**src/rtl/a51_keystream_gen.sv**
```systemverilog
// A5/1 keystream generator with configurable key, frame, mixing and stream lengths.
// Session sequence: load key bits, load frame bits, majority-clocked mixing with
// output discarded, then stream STREAM_BITS keystream bits in OUT_W-bit beats
// over a valid/ready handshake. The first generated bit of a beat lands in the MSB.
module a51_keystream_gen #(
    parameter int unsigned KEY_BITS    = 64,
    parameter int unsigned FRAME_BITS  = 22,
    parameter int unsigned MIX_CYCLES  = 100,
    parameter int unsigned STREAM_BITS = 228,
    parameter int unsigned OUT_W       = 1
) (
    input  logic                  clock,
    input  logic                  reset,
    input  logic                  start,
    input  logic                  abort,
    input  logic [KEY_BITS-1:0]   key,
    input  logic [FRAME_BITS-1:0] frame,
    input  logic                  out_ready,
    output logic [OUT_W-1:0]      out_data,
    output logic                  out_valid,
    output logic                  busy,
    output logic                  done
);

    // One shared step counter serves every phase; size it for the longest one.
    localparam int unsigned MAX_KF  = (KEY_BITS > FRAME_BITS) ? KEY_BITS : FRAME_BITS;
    localparam int unsigned MAX_MS  = (MIX_CYCLES > STREAM_BITS) ? MIX_CYCLES : STREAM_BITS;
    localparam int unsigned CNT_MAX = (MAX_KF > MAX_MS) ? MAX_KF : MAX_MS;
    localparam int unsigned CNT_W   = $clog2(CNT_MAX + 1);
    localparam int unsigned BEAT_W  = $clog2(OUT_W + 1);

    localparam logic [CNT_W-1:0]  KEY_LAST   = CNT_W'(KEY_BITS - 1);
    localparam logic [CNT_W-1:0]  FRAME_LAST = CNT_W'(FRAME_BITS - 1);
    localparam logic [CNT_W-1:0]  MIX_LAST   = CNT_W'(MIX_CYCLES - 1);
    localparam logic [CNT_W-1:0]  STREAM_END = CNT_W'(STREAM_BITS);
    localparam logic [BEAT_W-1:0] BEAT_LAST  = BEAT_W'(OUT_W - 1);

    if (OUT_W < 1 || OUT_W > STREAM_BITS) begin : g_bad_out_w
        $error("a51_keystream_gen: OUT_W must lie in 1..STREAM_BITS");
    end
    if (OUT_W != 0 && (STREAM_BITS % OUT_W) != 0) begin : g_bad_stream_bits
        $error("a51_keystream_gen: STREAM_BITS must be a multiple of OUT_W");
    end
    if (KEY_BITS < 1 || FRAME_BITS < 1 || MIX_CYCLES < 1) begin : g_bad_lengths
        $error("a51_keystream_gen: KEY_BITS, FRAME_BITS and MIX_CYCLES must be at least 1");
    end

    typedef enum logic [2:0] {
        s_idle,
        s_load_key,
        s_load_frame,
        s_mix,
        s_gen
    } state_t;

    state_t                  state;
    logic [18:0]             r1;
    logic [21:0]             r2;
    logic [22:0]             r3;
    logic [KEY_BITS-1:0]     key_sr;
    logic [FRAME_BITS-1:0]   frame_sr;
    logic [CNT_W-1:0]        cnt;
    logic [BEAT_W-1:0]       beat_cnt;
    logic [OUT_W-1:0]        acc;

    logic                    load_bit;
    logic                    step_all;
    logic                    step_maj;
    logic                    gen_step;
    logic                    maj;
    logic                    en1;
    logic                    en2;
    logic                    en3;
    logic [18:0]             r1_nx;
    logic [21:0]             r2_nx;
    logic [22:0]             r3_nx;
    logic                    ks;
    logic [OUT_W-1:0]        acc_nx;
    logic                    beat_done;
    logic                    accept;
    logic                    last_accept;

    // Decode which kind of register step this cycle performs and the input bit to mix in.
    always_comb begin
        load_bit = 1'b0;
        step_all = 1'b0;
        gen_step = 1'b0;
        case (state)
            s_load_key: begin
                load_bit = key_sr[0];
                step_all = 1'b1;
            end
            s_load_frame: begin
                load_bit = frame_sr[0];
                step_all = 1'b1;
            end
            s_gen: begin
                // Stall while a completed beat is still waiting for the sink.
                gen_step = (cnt != STREAM_END) && !(out_valid && !out_ready);
            end
            default: ;
        endcase
        step_maj = (state == s_mix) || gen_step;
    end

    // Next LFSR contents, majority clocking and the post-step keystream bit.
    always_comb begin
        maj   = (r1[8] & r2[10]) | (r1[8] & r3[10]) | (r2[10] & r3[10]);
        en1   = step_all | (step_maj & (r1[8] == maj));
        en2   = step_all | (step_maj & (r2[10] == maj));
        en3   = step_all | (step_maj & (r3[10] == maj));
        r1_nx = en1 ? {r1[17:0], r1[13] ^ r1[16] ^ r1[17] ^ r1[18] ^ load_bit} : r1;
        r2_nx = en2 ? {r2[20:0], r2[20] ^ r2[21] ^ load_bit} : r2;
        r3_nx = en3 ? {r3[21:0], r3[7] ^ r3[20] ^ r3[21] ^ r3[22] ^ load_bit} : r3;
        ks    = r1_nx[18] ^ r2_nx[21] ^ r3_nx[22];
    end

    // Beat assembly and handshake decode.
    always_comb begin
        // Older bits shift toward the MSB, so the first bit of a beat ends up on top.
        acc_nx      = OUT_W'({acc, ks});
        beat_done   = gen_step && (beat_cnt == BEAT_LAST);
        accept      = out_valid && out_ready;
        // Once every bit is generated, the beat on offer is necessarily the last one.
        last_accept = (state == s_gen) && accept && (cnt == STREAM_END);
    end

    // Session FSM, LFSRs, counters and registered outputs.
    always_ff @(posedge clock) begin
        if (reset || abort) begin
            state     <= s_idle;
            r1        <= '0;
            r2        <= '0;
            r3        <= '0;
            key_sr    <= '0;
            frame_sr  <= '0;
            cnt       <= '0;
            beat_cnt  <= '0;
            acc       <= '0;
            out_data  <= '0;
            out_valid <= 1'b0;
            busy      <= 1'b0;
            done      <= 1'b0;
        end else begin
            done <= 1'b0;
            // Step enables are all low outside the stepping phases, so this holds in idle.
            r1   <= r1_nx;
            r2   <= r2_nx;
            r3   <= r3_nx;
            case (state)
                s_idle: begin
                    if (start) begin
                        key_sr   <= key;
                        frame_sr <= frame;
                        r1       <= '0;
                        r2       <= '0;
                        r3       <= '0;
                        cnt      <= '0;
                        beat_cnt <= '0;
                        acc      <= '0;
                        busy     <= 1'b1;
                        state    <= s_load_key;
                    end
                end
                s_load_key: begin
                    key_sr <= key_sr >> 1;
                    if (cnt == KEY_LAST) begin
                        cnt   <= '0;
                        state <= s_load_frame;
                    end else begin
                        cnt <= cnt + 1'b1;
                    end
                end
                s_load_frame: begin
                    frame_sr <= frame_sr >> 1;
                    if (cnt == FRAME_LAST) begin
                        cnt   <= '0;
                        state <= s_mix;
                    end else begin
                        cnt <= cnt + 1'b1;
                    end
                end
                s_mix: begin
                    if (cnt == MIX_LAST) begin
                        cnt   <= '0;
                        state <= s_gen;
                    end else begin
                        cnt <= cnt + 1'b1;
                    end
                end
                s_gen: begin
                    if (gen_step) begin
                        cnt      <= cnt + 1'b1;
                        acc      <= acc_nx;
                        beat_cnt <= beat_done ? '0 : beat_cnt + 1'b1;
                    end
                    // A beat completing on the accept edge keeps out_valid high with new data.
                    if (beat_done) begin
                        out_data  <= acc_nx;
                        out_valid <= 1'b1;
                    end else if (accept) begin
                        out_valid <= 1'b0;
                    end
                    if (last_accept) begin
                        busy  <= 1'b0;
                        done  <= 1'b1;
                        state <= s_idle;
                    end
                end
                default: state <= s_idle;
            endcase
        end
    end

endmodule

```
**config.mk**
```make
export PLATFORM = ihp-sg13g2
export DESIGN_NAME = a51_keystream_gen
export DESIGN_NICKNAME = d
export VERILOG_FILES = /design/src/rtl/a51_keystream_gen.sv
export SDC_FILE = /design/constraint.sdc
export NUM_CORES = 1
export LEC_CHECK = 0
export BUFFER_PORTS_ARGS = -buffer_cell sg13g2_buf_2
export CAP_MARGIN = 10
export CELL_PAD_IN_SITES_DETAIL_PLACEMENT = 0
export CELL_PAD_IN_SITES_GLOBAL_PLACEMENT = 1
export CORE_MARGIN = 25
export CORE_UTILIZATION = 35
export DETAILED_ROUTE_END_ITERATION = 10
export PLACE_DENSITY_LB_ADDON = 0.1
export SYNTH_ARGS = -nofsm -noshare
export SYNTH_HDL_FRONTEND = slang
export SYNTH_SLANG_ARGS = --single-unit
```
**constraint.sdc**
```tcl
create_clock -name clock -period 3.76 [get_ports clock]
set_input_delay 0.376 -clock clock [delete_from_list [all_inputs] [get_ports clock]]
set_output_delay 0.376 -clock clock [all_outputs]
set_load 0.05 [all_outputs]
```
==> summary.md, run 1 <==
| Metric | Value |
|---|---|
| Initial antenna violation count | `0` |
| Crit path required time | `around 4000 ps` |
| Final setup vio count | `0` |
| Synthesized instance count | `between 900 and 1000` |
| Pwr Total | `4.729 mW` |
| Die ar. | `67180 µm²` |
| Vias in the first global route | `7211` |
| CTS Sinks | `around 170` |
| TritonRoute pass-1 iters | `4` |
| Wire length per cell | `approximately 23 µm` |
| Core Rows | `between 50 and 60` |
| # DRC | `0` |
| Total CTS buffers | `49` |
| CTS max path bufs | `3` |
| Die Y | `between 200 and 300 µm` |
| Number of vias per cell | `5.273` |
| Placer congestion estimate | `around 0.48` |
| Yosys warns | `1` |
| Mapped Area | `approximately 15000 µm²` |
| Register area share after synthesis | `a little over half` |
| Largest net degree at the start of global routing | `17` |
| Critical path's slowest cell | `nor4_2` |
| IO Pins | `95` |
| Tcrit/Tclk final | `approximately 53%` |
| Root Buffer | `buf_8` |
| Synthesized area per cell | `roughly 17 µm²` |
| CTS H-tree lvls | `5` |
| Tot GR Track Use | `under 10%` |
| Synth-to-Final Area Change | `23.41%` |
| CP max FO | `8` |
| CP max stage delay | `between 300 and 400 ps` |
| Final setup margin | `between 1500 and 2000 ps` |
| # resized after CTS | `0` |
| RSZ-0062 raised after global routing | `no` |
| WL final | `about 28 mm` |
| Die width | `approximately 260 µm` |
| Most frequent cells in the layout | `nor2_1 (193), dfrbpq_1 (166), tiehi (166)` |
| Worst-Margin Slew | `~430 ps` |
| Placed wire-length estimate | `~22 mm` |
| Reg2Reg Setup Slack | `between 1500 and 2000 ps` |
| Clock period minus worst slack | `1976 ps` |
| Fraction of layout cells with a size suffix above 1 | `11.91%` |
| Setup crit end kind | `register` |
| Nets@finish | `1330` |
| Setup crit start kind | `register` |
| TritonCTS clock tree | `built` |
| Placed Cells | `approximately 1200` |
| Cell leakage power | `between 1500 and 2000 nW` |
| Drt first-iter violations | `193` |
| Final Hold Vio Count | `0` |
| Max cap viols | `0` |
| Non-Filler Instances | `1243` |
| Clock-pin slew on the worst setup and hold paths | `30 ps` |
| Setup TNS | `0 ps` |
| Area post-placement | `17370 µm²` |
| Hold Crit Class | `input port to register` |
| Synth unique cells | `32` |
| CP cell instances | `nand2_1, nor4_2, o21ai_1, a21oi_1, buf_1, buf_1, nand2_1, a21oi_1` |
| Starting Density | `a little over a third` |
| Crit path kind | `register to register` |
| Final hold slack | `184.0 ps` |
| Setup bufs post-CTS | `0` |
| First-pass GRT wire length | `about 45 mm` |
| Commonest non-fill, non-tap cell in the layout | `nor2_1` |
| Clock latency on the worst-skew pair | `370 ps` |
| Max transition margin | `just over 80%` |
| Yosys reg bits | `between 150 and 200` |
| # diodes | `0` |
| Core box area | `~43000 µm²` |
| Cell area power density | `around 250 nW/µm²` |
| CP Data Arrival Time | `2230 ps` |
| Final design utilization | `between 40 and 50%` |
| Clk_skew | `between 10 and 15 ps` |
| Hold_buf cts | `0` |
| Design area | `about 19000 µm²` |
| Max-fanout violation count | `1` |
| Failing checks | `fanout limit` |
| Fmax | `a little over 500 MHz` |
| Antenna Nets Post-Route | `0` |
| Pins Over Slew Limit | `0` |
| # Taps | `0` |
| Grt ovf | `0` |
| Placement Setup Slack | `1748 ps` |
| Routed vias | `6554` |
| Outcome | `finished, violations left` |
| Max VDD drop | `approximately 5.5 mV` |
| I/O Buffers | `between 90 and 100` |
routing by layer:
layer,global-route usage (%),wire [µm],vias up
Metal3,9.842,13130,24
Metal2,13.20,14960,2850
Metal4,0,93,0
Metal5,0,0,-
Metal1,-,-,3680
cell families (layout without fill, tap and decap cells):
| group | after synthesis | in the layout | share of synthesized area (%) |
|---|---|---|---|
| DFF | 166 | 166 | 53.09 |
| buffers and inverters | 82 | 240 | 4.182 |
| and+or+nand+nor | 467 | 467 | 24.41 |
| AOI/OAI and AO/OA | 99 | 99 | 6.229 |
| other | 1 | 166 | 0.04738 |
| xor gates and xnor gates | 17 | 17 | 1.611 |
| muxes | 88 | 88 | 10.42 |
final cells by class:
type                            count  area (µm²)
Clock buffer                       49        1504
Clock inverter                      6       32.66
Fill cell                        2622       23620
Inverter                           12       65.32
Multi-Input combinational cell    671        6537
Sequential cell                   166        8132
Tie cell                          166        1205
Timing Repair Buffer              173        1426
Yosys cell counts, drive strengths merged:
cell | n | area (µm²)
a221oi | 4 | 58.06
a21o | 3 | 38.10
mux2 | 88 | 1597
nor4 | 2 | 43.55
dfrbpq | 166 | 8132
nor2 | 194 | 1412
o21ai | 13 | 117.9
xor2 | 6 | 87.09
nand3b | 4 | 50.80
and4 | 1 | 14.52
or4 | 4 | 58.06
a21oi | 72 | 664.1
inv | 12 | 65.32
nand4 | 4 | 43.55
a22oi | 7 | 75.94
nand2b | 7 | 63.50
nand3 | 8 | 72.58
and3 | 1 | 12.70
nor2b | 10 | 90.72
or2 | 8 | 72.58
nor3 | 90 | 816.5
nand2 | 127 | 921.7
buf | 70 | 575.2
tiehi | 1 | 7.258
and2 | 6 | 54.43
xnor2 | 11 | 159.7
or3 | 1 | 12.70
final timing paths:
check	to	from	cells after the start
max	r1[2]	cnt[5]	8
min	frame_sr[21]	frame[21]	3
max reg2reg	r1[2]	cnt[5]	8
min reg2reg	beat_cnt	beat_cnt	1
registers in the layout, indices dropped and copies added, names as in the netlist:
signal     count
beat_cnt       1
busy           1
cnt            8
done           1
frame_sr      22
key_sr        64
out_data       1
out_valid      1
r1            19
r2            22
r3            23
state          3
power breakdown:
part | switching [mW] | internal (mW)
Sequential | 0.0197 | 2.47
Combinational | 0.224 | 0.156
Clock | 0.590 | 1.27
worst max-delay path: cells and delay by family (launching register included):
family | cells | cell delay [ps]
DFF | 1 | 230
and+or+nand+nor | 3 | 560
buffers and inverters | 2 | 390
AOI/OAI and AO/OA | 3 | 670
No activity file was read; power rests on OpenSTA's default activity.
==> inputs of run 2 (changes only) <==
==> constraint.sdc (replaced) <==
create_clock -name clock -period 2 [get_ports clock]
set_input_delay 0.2 -clock clock [delete_from_list [all_inputs] [get_ports clock]]
set_output_delay 0.2 -clock clock [all_outputs]
set_load 0.05 [all_outputs]
==> summary.md, run 2 (synthesized netlist as in run 1, its figures left out) <==
| Metric | Value |
|---|---|
| Outcome | `finished, violations left` |
| Failing checks | `fanout limit` |
| Comb power frac | `8.3% (+0.3 points)` |
| Reg-to-reg endpoint | `r1[1]` |
| Crit path kind | `register to register` |
| Area post-placement | `17520 µm² (+0.87%)` |
| Final Hold Vio Count | `0 (unchanged)` |
| Cell area power density | `466.8 nW/µm² (+87%)` |
| Fillers | `2634 (+0.46%)` |
| Clock period minus worst slack | `1660 ps (-316.1 ps)` |
| Initial antenna violation count | `0 (unchanged)` |
| Grt ovf | `0 (unchanged)` |
| Nets@finish | `1347 (+1.3%)` |
| Vias in the first global route | `7195 (-0.22%)` |
| Routed vias | `6642 (+1.3%)` |
| Design area | `19090 µm² (+0.97%)` |
| Non-Filler Instances | `1260 (+1.4%)` |
| Multi-input logic area | `6537 µm² (unchanged)` |
| CTS H-tree lvls | `5 (unchanged)` |
| Die width | `259.2 µm (unchanged)` |
| Synth-to-Final Area Change | `24.60%` |
| Crit path required time | `2250 ps (-1760 ps)` |
| CP startpoint | `state[1]` |
| Starting Density | `36.02% (unchanged)` |
| Fraction of layout cells with a size suffix above 1 | `12.70% (+0.79 points)` |
| Max cap viols | `0 (unchanged)` |
| Largest regs | `key_sr (64), r3 (23)` |
| Worst-Margin Slew | `420.0 ps (-13.76 ps)` |
| Final design utilization | `44.88% (+0.43 points)` |
| Final setup vio count | `0 (unchanged)` |
| I/O Buffers | `94 (unchanged)` |
| Fmax | `602.6 MHz (+19%)` |
| Reg2Reg Setup Slack | `340 ps (-1440 ps)` |
| First-pass GRT wire length | `45.01 mm (+0.60%)` |
| Sequential share of power | `52.6% (about the same)` |
| Drt first-iter violations | `251 (+30%)` |
| # diodes | `0 (unchanged)` |
| Largest net degree at the start of global routing | `17 (unchanged)` |
| TritonCTS clock tree | `built` |
| Tcrit/Tclk final | `82.98% (+30 points)` |
| Placed Cells | `1203 (+1.3%)` |
| Max-fanout violation count | `1 (unchanged)` |
| RSZ-0062 raised after global routing | `no` |
| WL final | `28.50 mm (+1.1%)` |
| Final setup margin | `340.4 ps (-1444 ps)` |
| TritonRoute pass-1 iters | `4 (unchanged)` |
| Placed wire-length estimate | `21.60 mm (+0.23%)` |
| Core Rows | `54 (unchanged)` |
| Die ar. | `67180 µm² (unchanged)` |
| Pwr Total | `8.910 mW (+88%)` |
| Worst Hold Path EP | `done` |
| Switching Fraction | `17.60% (-0.023 points)` |
| CTS Sinks | `166 (unchanged)` |
| Setup crit end kind | `register` |
| Die Y | `259.2 µm (unchanged)` |
| Clk_skew | `7.029 ps (-4.475 ps)` |
| NetSw | `1.568 mW (+88%)` |
| CP max FO | `8 (unchanged)` |
| Antenna Nets Post-Route | `0 (unchanged)` |
| Metal2 wire length | `15.27 mm (+2.1%)` |
| Hold Path Depth | `4 (+1)` |
| Placement Setup Slack | `351.2 ps (-1396 ps)` |
| Core box area | `42520 µm² (unchanged)` |
| Placer congestion estimate | `0.4826 (-0.47%)` |
| # Taps | `0 (unchanged)` |
| Cell Int Power | `7.340 mW (+88%)` |
| Reg2reg path depth | `7 (-1)` |
| Most flops, register | `key_sr` |
| Most frequent cells in the layout | `nor2_1 (193), dfrbpq_1 (166), tiehi (166)` |
| CP Data Arrival Time | `1910 ps (-320 ps)` |
| Clock share of power | `39.1% (-0.2 points)` |
| Wire length per cell | `22.62 µm (-0.22%)` |
| Metal3 WL | `13.15 mm (+0.20%)` |
| Pins Over Slew Limit | `0 (unchanged)` |
| Max VDD drop | `14.76 mV (+170%)` |
| Hold path start | `out_ready` |
| IO Pins | `95 (unchanged)` |
| Worst r2r src | `state[1]` |
| Metal4 WL post-DR | `60 µm (-35%)` |
| Hold Crit Class | `input port to register` |
| Setup crit start kind | `register` |
| Number of vias per cell | `5.271 (about the same)` |
| CTS max path bufs | `3 (unchanged)` |
| Clock latency on the worst-skew pair | `370 ps (about the same)` |
| Register cell area after layout | `8132 µm² (unchanged)` |
| Cell leakage power | `1541 nW (-1.1%)` |
| # DRC | `0 (unchanged)` |
| Setup TNS | `0 ps (unchanged)` |
| Commonest non-fill, non-tap cell in the layout | `nor2_1` |
| Clock-pin slew on the worst setup and hold paths | `30 ps (about the same)` |
| Tot GR Track Use | `5.700% (+0.019 points)` |
| Final hold slack | `111.5 ps (-72.53 ps)` |
| Root Buffer | `buf_8` |
| Max reg flops | `64 (unchanged)` |
| Max transition margin | `83.25% (+0.55 points)` |
| Setup bufs post-CTS | `0 (unchanged)` |
| Total CTS buffers | `49 (unchanged)` |
## run 2: routing by layer
layer | up-vias | part of all wire, % | GRT usage, %
Metal5 | - | 0.056 | 0
Metal4 | 5 | 0.21 | 0
Metal3 | 31 | 46 | 9.585
Metal2 | 2897 | 54 | 13.61
Metal1 | 3709 | - | -
## run 2: how the worst max path moves through the flow
| stage | endpoint | slack [ps] | cells after the start |
|---|---|---|---|
| 2_1_floorplan | r1[9] | 630 | 11 |
| 3_3_place_gp | r2[8] | 350 | 9 |
| 3_5_place_dp | r2[7] | 350 | 9 |
| 4_1_cts | r2[7] | 330 | 9 |
| 5_1_grt | r2[8] | 180 | 9 |
| 6_report | r1[1] | 340 | 7 |
## run 2: cell type report
type	count	share of cell area, %
sequential	166	42.61
timing repair buffer	190	8.432
inverter	12	0.3422
clock buffer	49	7.881
clock inverter	6	0.1711
multi-input combinational	671	34.25
tie	166	6.312
## run 2: timing repair
action                    4_1_cts  5_1_grt
hold buffers                    1        1
resized for setup               0        0
hold endpoints to repair        1        1
## run 2: power groups by stage
stage | clock (mW) | combinational (mW) | sequential [mW]
after CTS | 3.55 | 0.753 | 4.68
after floorplan | 0 | 0.526 | 4.71
after global routing | 3.71 | 0.845 | 4.69
after detailed placement | 0 | 0.746 | 4.72
final | 3.48 | 0.742 | 4.68
after global placement | 0 | 0.753 | 4.72
## run 2: critical path, cell delays in order (launching register included)
cell and delay, ps:
dfrbpq_1 230, buf_1 180, nand3b_1 250, o21ai_1 210
a21oi_1 330, buf_1 210, nand2_1 70, a21oi_1 60
==> inputs of run 3 (changes only) <==
--- a/config.mk
+++ b/config.mk
@@ -5,6 +5,7 @@
 export SDC_FILE = /design/constraint.sdc
 export NUM_CORES = 1
 export LEC_CHECK = 0
+export ABC_AREA = 1
 export BUFFER_PORTS_ARGS = -buffer_cell sg13g2_buf_2
 export CAP_MARGIN = 10
 export CELL_PAD_IN_SITES_DETAIL_PLACEMENT = 0
==> constraint.sdc (replaced) <==
create_clock -name clock -period 1.4 [get_ports clock]
set_input_delay 0.14 -clock clock [delete_from_list [all_inputs] [get_ports clock]]
set_output_delay 0.14 -clock clock [all_outputs]
set_load 0.05 [all_outputs]
==> summary.md, run 3 <==
| Metric | Value |
|---|---|
| Max reg flops | `64 (unchanged)` |
| Grt ovf | `0 (unchanged)` |
| Worst Hold Path EP | `key_sr[58]` |
| Worst-Margin Slew | `242.4 ps (-177.6 ps)` |
| Placement Setup Slack | `7.722 ps (-343.4 ps)` |
| Cell area power density | `663.2 nW/µm² (+42%)` |
| Mapped Area | `14800 µm² (-3.4%)` |
| Multi-input logic area | `5654 µm² (-14%)` |
| Drt first-iter violations | `224 (-11%)` |
| Reg2reg path depth | `11 (+4)` |
| Cell leakage power | `1490 nW (-3.3%)` |
| Cell Int Power | `10.65 mW (+45%)` |
| Critical path's slowest cell | `dfrbpq_2` |
| Primary FF master, synth | `dfrbpq_1` |
| Nets@finish | `1439 (+6.8%)` |
| Clock period minus worst slack | `1307 ps (-352.3 ps)` |
| Metal2 usage | `12.61% (-1.0 points)` |
| CTS max path bufs | `3 (unchanged)` |
| Tcrit/Tclk final | `93.37% (+10 points)` |
| Register cell area after layout | `8143 µm² (+0.13%)` |
| GR Layer Usage Metal3 | `9.970% (+0.38 points)` |
| Synthesized area per cell | `15.74 µm² (-5.4%)` |
| Setup TNS | `0 ps (unchanged)` |
| Final Hold Vio Count | `0 (unchanged)` |
| Comb power frac | `9.3% (+1.0 points)` |
| GR Layer Usage Metal4 | `0% (unchanged)` |
| Antenna Nets Post-Route | `0 (unchanged)` |
| Setup crit start kind | `register` |
| Final design utilization | `46.74% (+1.9 points)` |
| Final setup vio count | `0 (unchanged)` |
| Setup crit end kind | `register` |
| Crit path required time | `1650 ps (-600 ps)` |
| Worst r2r src | `cnt[4]` |
| Most frequent cells in the layout | `a21oi_1 (244), tiehi (166), dfrbpq_1 (160)` |
| Tot GR Track Use | `5.589% (-0.11 points)` |
| Max transition margin | `90.33% (+7.1 points)` |
| I/O Buffers | `94 (unchanged)` |
| Yosys warns | `1 (unchanged)` |
| Synthesized instance count | `940 (+2.2%)` |
| Clock share of power | `38.2% (-0.9 points)` |
| Synth area leader | `dfrbpq_1` |
| Max cap viols | `0 (unchanged)` |
| Clock-pin slew on the worst setup and hold paths | `30 ps (about the same)` |
| Pins Over Slew Limit | `0 (unchanged)` |
| Root Buffer | `buf_8` |
| # diodes | `0 (unchanged)` |
| TritonCTS clock tree | `built` |
| Vias in the first global route | `7379 (+2.6%)` |
| Outcome | `finished, violations left` |
| Final setup margin | `92.76 ps (-247.7 ps)` |
| CTS H-tree lvls | `5 (unchanged)` |
| # Taps | `0 (unchanged)` |
| Fillers | `2558 (-2.9%)` |
| Clk_skew | `5.062 ps (-1.968 ps)` |
| Sequential share of power | `52.5% (about the same)` |
| Clock latency on the worst-skew pair | `370 ps (about the same)` |
| CP Data Arrival Time | `1560 ps (-350 ps)` |
| Most frequent cell after synthesis | `a21oi_1` |
| Hold path start | `key[58]` |
| Synth-to-Final Area Change | `32.12%` |
| Wire length per cell | `19.91 µm (-12%)` |
| Die ar. | `65350 µm² (-2.7%)` |
| Largest net degree at the start of global routing | `17 (unchanged)` |
| Reg2Reg Setup Slack | `90 ps (-250 ps)` |
| Worst path bufs/invs | `3 (+1)` |
| Core box area | `41840 µm² (-1.6%)` |
| Starting Density | `35.38% (-0.65 points)` |
| Post-synth top area share | `54.95% (+1.9 points)` |
| Fmax | `765.0 MHz (+27%)` |
| Design area | `19550 µm² (+2.5%)` |
| # DRC | `0 (unchanged)` |
| Hold Path Depth | `4 (unchanged)` |
| IO Pins | `95 (unchanged)` |
| Hold Crit Class | `input port to register` |
| Area post-placement | `17660 µm² (+0.83%)` |
| Synth top area cells | `dfrbpq_1 (55%), a21oi_1 (15%), o21ai_1 (8.2%)` |
| Synth unique cells | `30 (-6.3%)` |
| Fraction of layout cells with a size suffix above 1 | `19.16% (+6.5 points)` |
| Most flops, register | `key_sr` |
| CP max FO | `8 (unchanged)` |
| Total CTS buffers | `49 (unchanged)` |
| NetSw | `2.318 mW (+48%)` |
| Placed wire-length estimate | `20.72 mm (-4.1%)` |
| Register area share after synthesis | `54.95% (+1.9 points)` |
| Initial antenna violation count | `0 (unchanged)` |
| Core Rows | `54 (unchanged)` |
| Pwr Total | `12.97 mW (+46%)` |
| Crit path kind | `register to register` |
| Yosys reg bits | `166 (unchanged)` |
| GRT busiest layer | `Metal2` |
| CTS Sinks | `166 (unchanged)` |
| Post-synth top cells | `a21oi_1 (246), dfrbpq_1 (166), o21ai_1 (133)` |
| Commonest non-fill, non-tap cell in the layout | `a21oi_1` |
| CP startpoint | `cnt[4]` |
| CP top delay family | `simple AND/OR/NAND/NOR gates` |
| Placer congestion estimate | `0.5184 (+7.4%)` |
| Top cell by count, worst path | `nand2_2` |
| TritonRoute pass-1 iters | `4 (unchanged)` |
| Die width | `255.6 µm (-1.4%)` |
| CP cell instances | `inv_2, nor2b_2, nand3_1, nand2_2, nand2_2, o21ai_1, nand2_2, buf_2, buf_4, o21ai_1, a21oi_1` |
| Max-fanout violation count | `1 (unchanged)` |
| Largest regs | `key_sr (64), r3 (23)` |
| First-pass GRT wire length | `43.56 mm (-3.2%)` |
| Reg-to-reg endpoint | `r2[4]` |
| Die Y | `255.6 µm (-1.4%)` |
| CP max stage delay | `190 ps (-140 ps)` |
| Number of vias per cell | `5.064 (-3.9%)` |
| Routed vias | `6847 (+3.1%)` |
| WL final | `26.92 mm (-5.5%)` |
| Max VDD drop | `13.79 mV (-6.6%)` |
| Switching Fraction | `17.88% (+0.27 points)` |
| Failing checks | `fanout limit` |
[run 3: per-layer routing]
metal	vias to the layer above	routed length, µm
Metal5	-	0
Metal4	0	104
Metal3	28	12800
Metal2	2883	14010
Metal1	3936	-
[run 3: per-stage QoR]
stage / cells / hold slack, ps
2_1_floorplan: 1105 / 261.0
3_3_place_gp: 1274 / 274.0
3_5_place_dp: 1275 / 272.8
4_1_cts: 1340 / 0.05704
5_1_grt: 1352 / -2.083
6_report: 1352 / 26.33
[run 3: power groups by stage]
stage / sequential, mW / clock, mW / combinational [mW]
after global placement: 6.86 / 0 / 1.16
after global routing: 6.83 / 5.28 / 1.37
after floorplan: 6.84 / 0 / 0.732
final: 6.81 / 4.95 / 1.20
after detailed placement: 6.87 / 0 / 1.16
after CTS: 6.81 / 5.06 / 1.19
[run 3: kinds of logic (layout without fill, tap and decap cells)]
kind of cell    after synthesis  after routing  synth area share, %
compound gates              382            382                23.46
xor+xnor                     12             12                1.177
buf+inv                     152            399                7.147
flops                       166            166                54.95
other cells                   1            166              0.04904
simple gates                227            227                13.22
[run 3: worst max path at each step]
stage               cells after the start    endpoint
global route                           10    state[2]
finish                                 11       r2[4]
CTS                                    11  key_sr[56]
detailed placement                     11  key_sr[49]
floorplan                              13    out_data
global placement                       11  key_sr[44]
[run 3: layout make-up]
class	instances	share of cell area [%]
sequential	166	41.64
timing repair buffer	262	13.01
clock inverter	6	0.1670
tie	166	6.161
inverter	82	2.413
multi-input combinational	621	28.91
clock buffer	49	7.692
[run 3: what timing repair did]
item                                   in CTS  in global routing
endpoints found under the hold margin      10                  0
resized for setup                           2                 32
pin swaps                                   0                  5
hold buffers                               10                  0
setup endpoints to repair                   2                 97
setup buffers                               0                 12
[run 3: worst reg2reg max path, stage delays in order, from the launching register on]
cell	delay [ps]
dfrbpq_2	190
inv_2	40
nor2b_2	110
nand3_1	140
nand2_2	60
nand2_2	80
o21ai_1	80
nand2_2	120
buf_2	130
buf_4	100
o21ai_1	90
a21oi_1	40
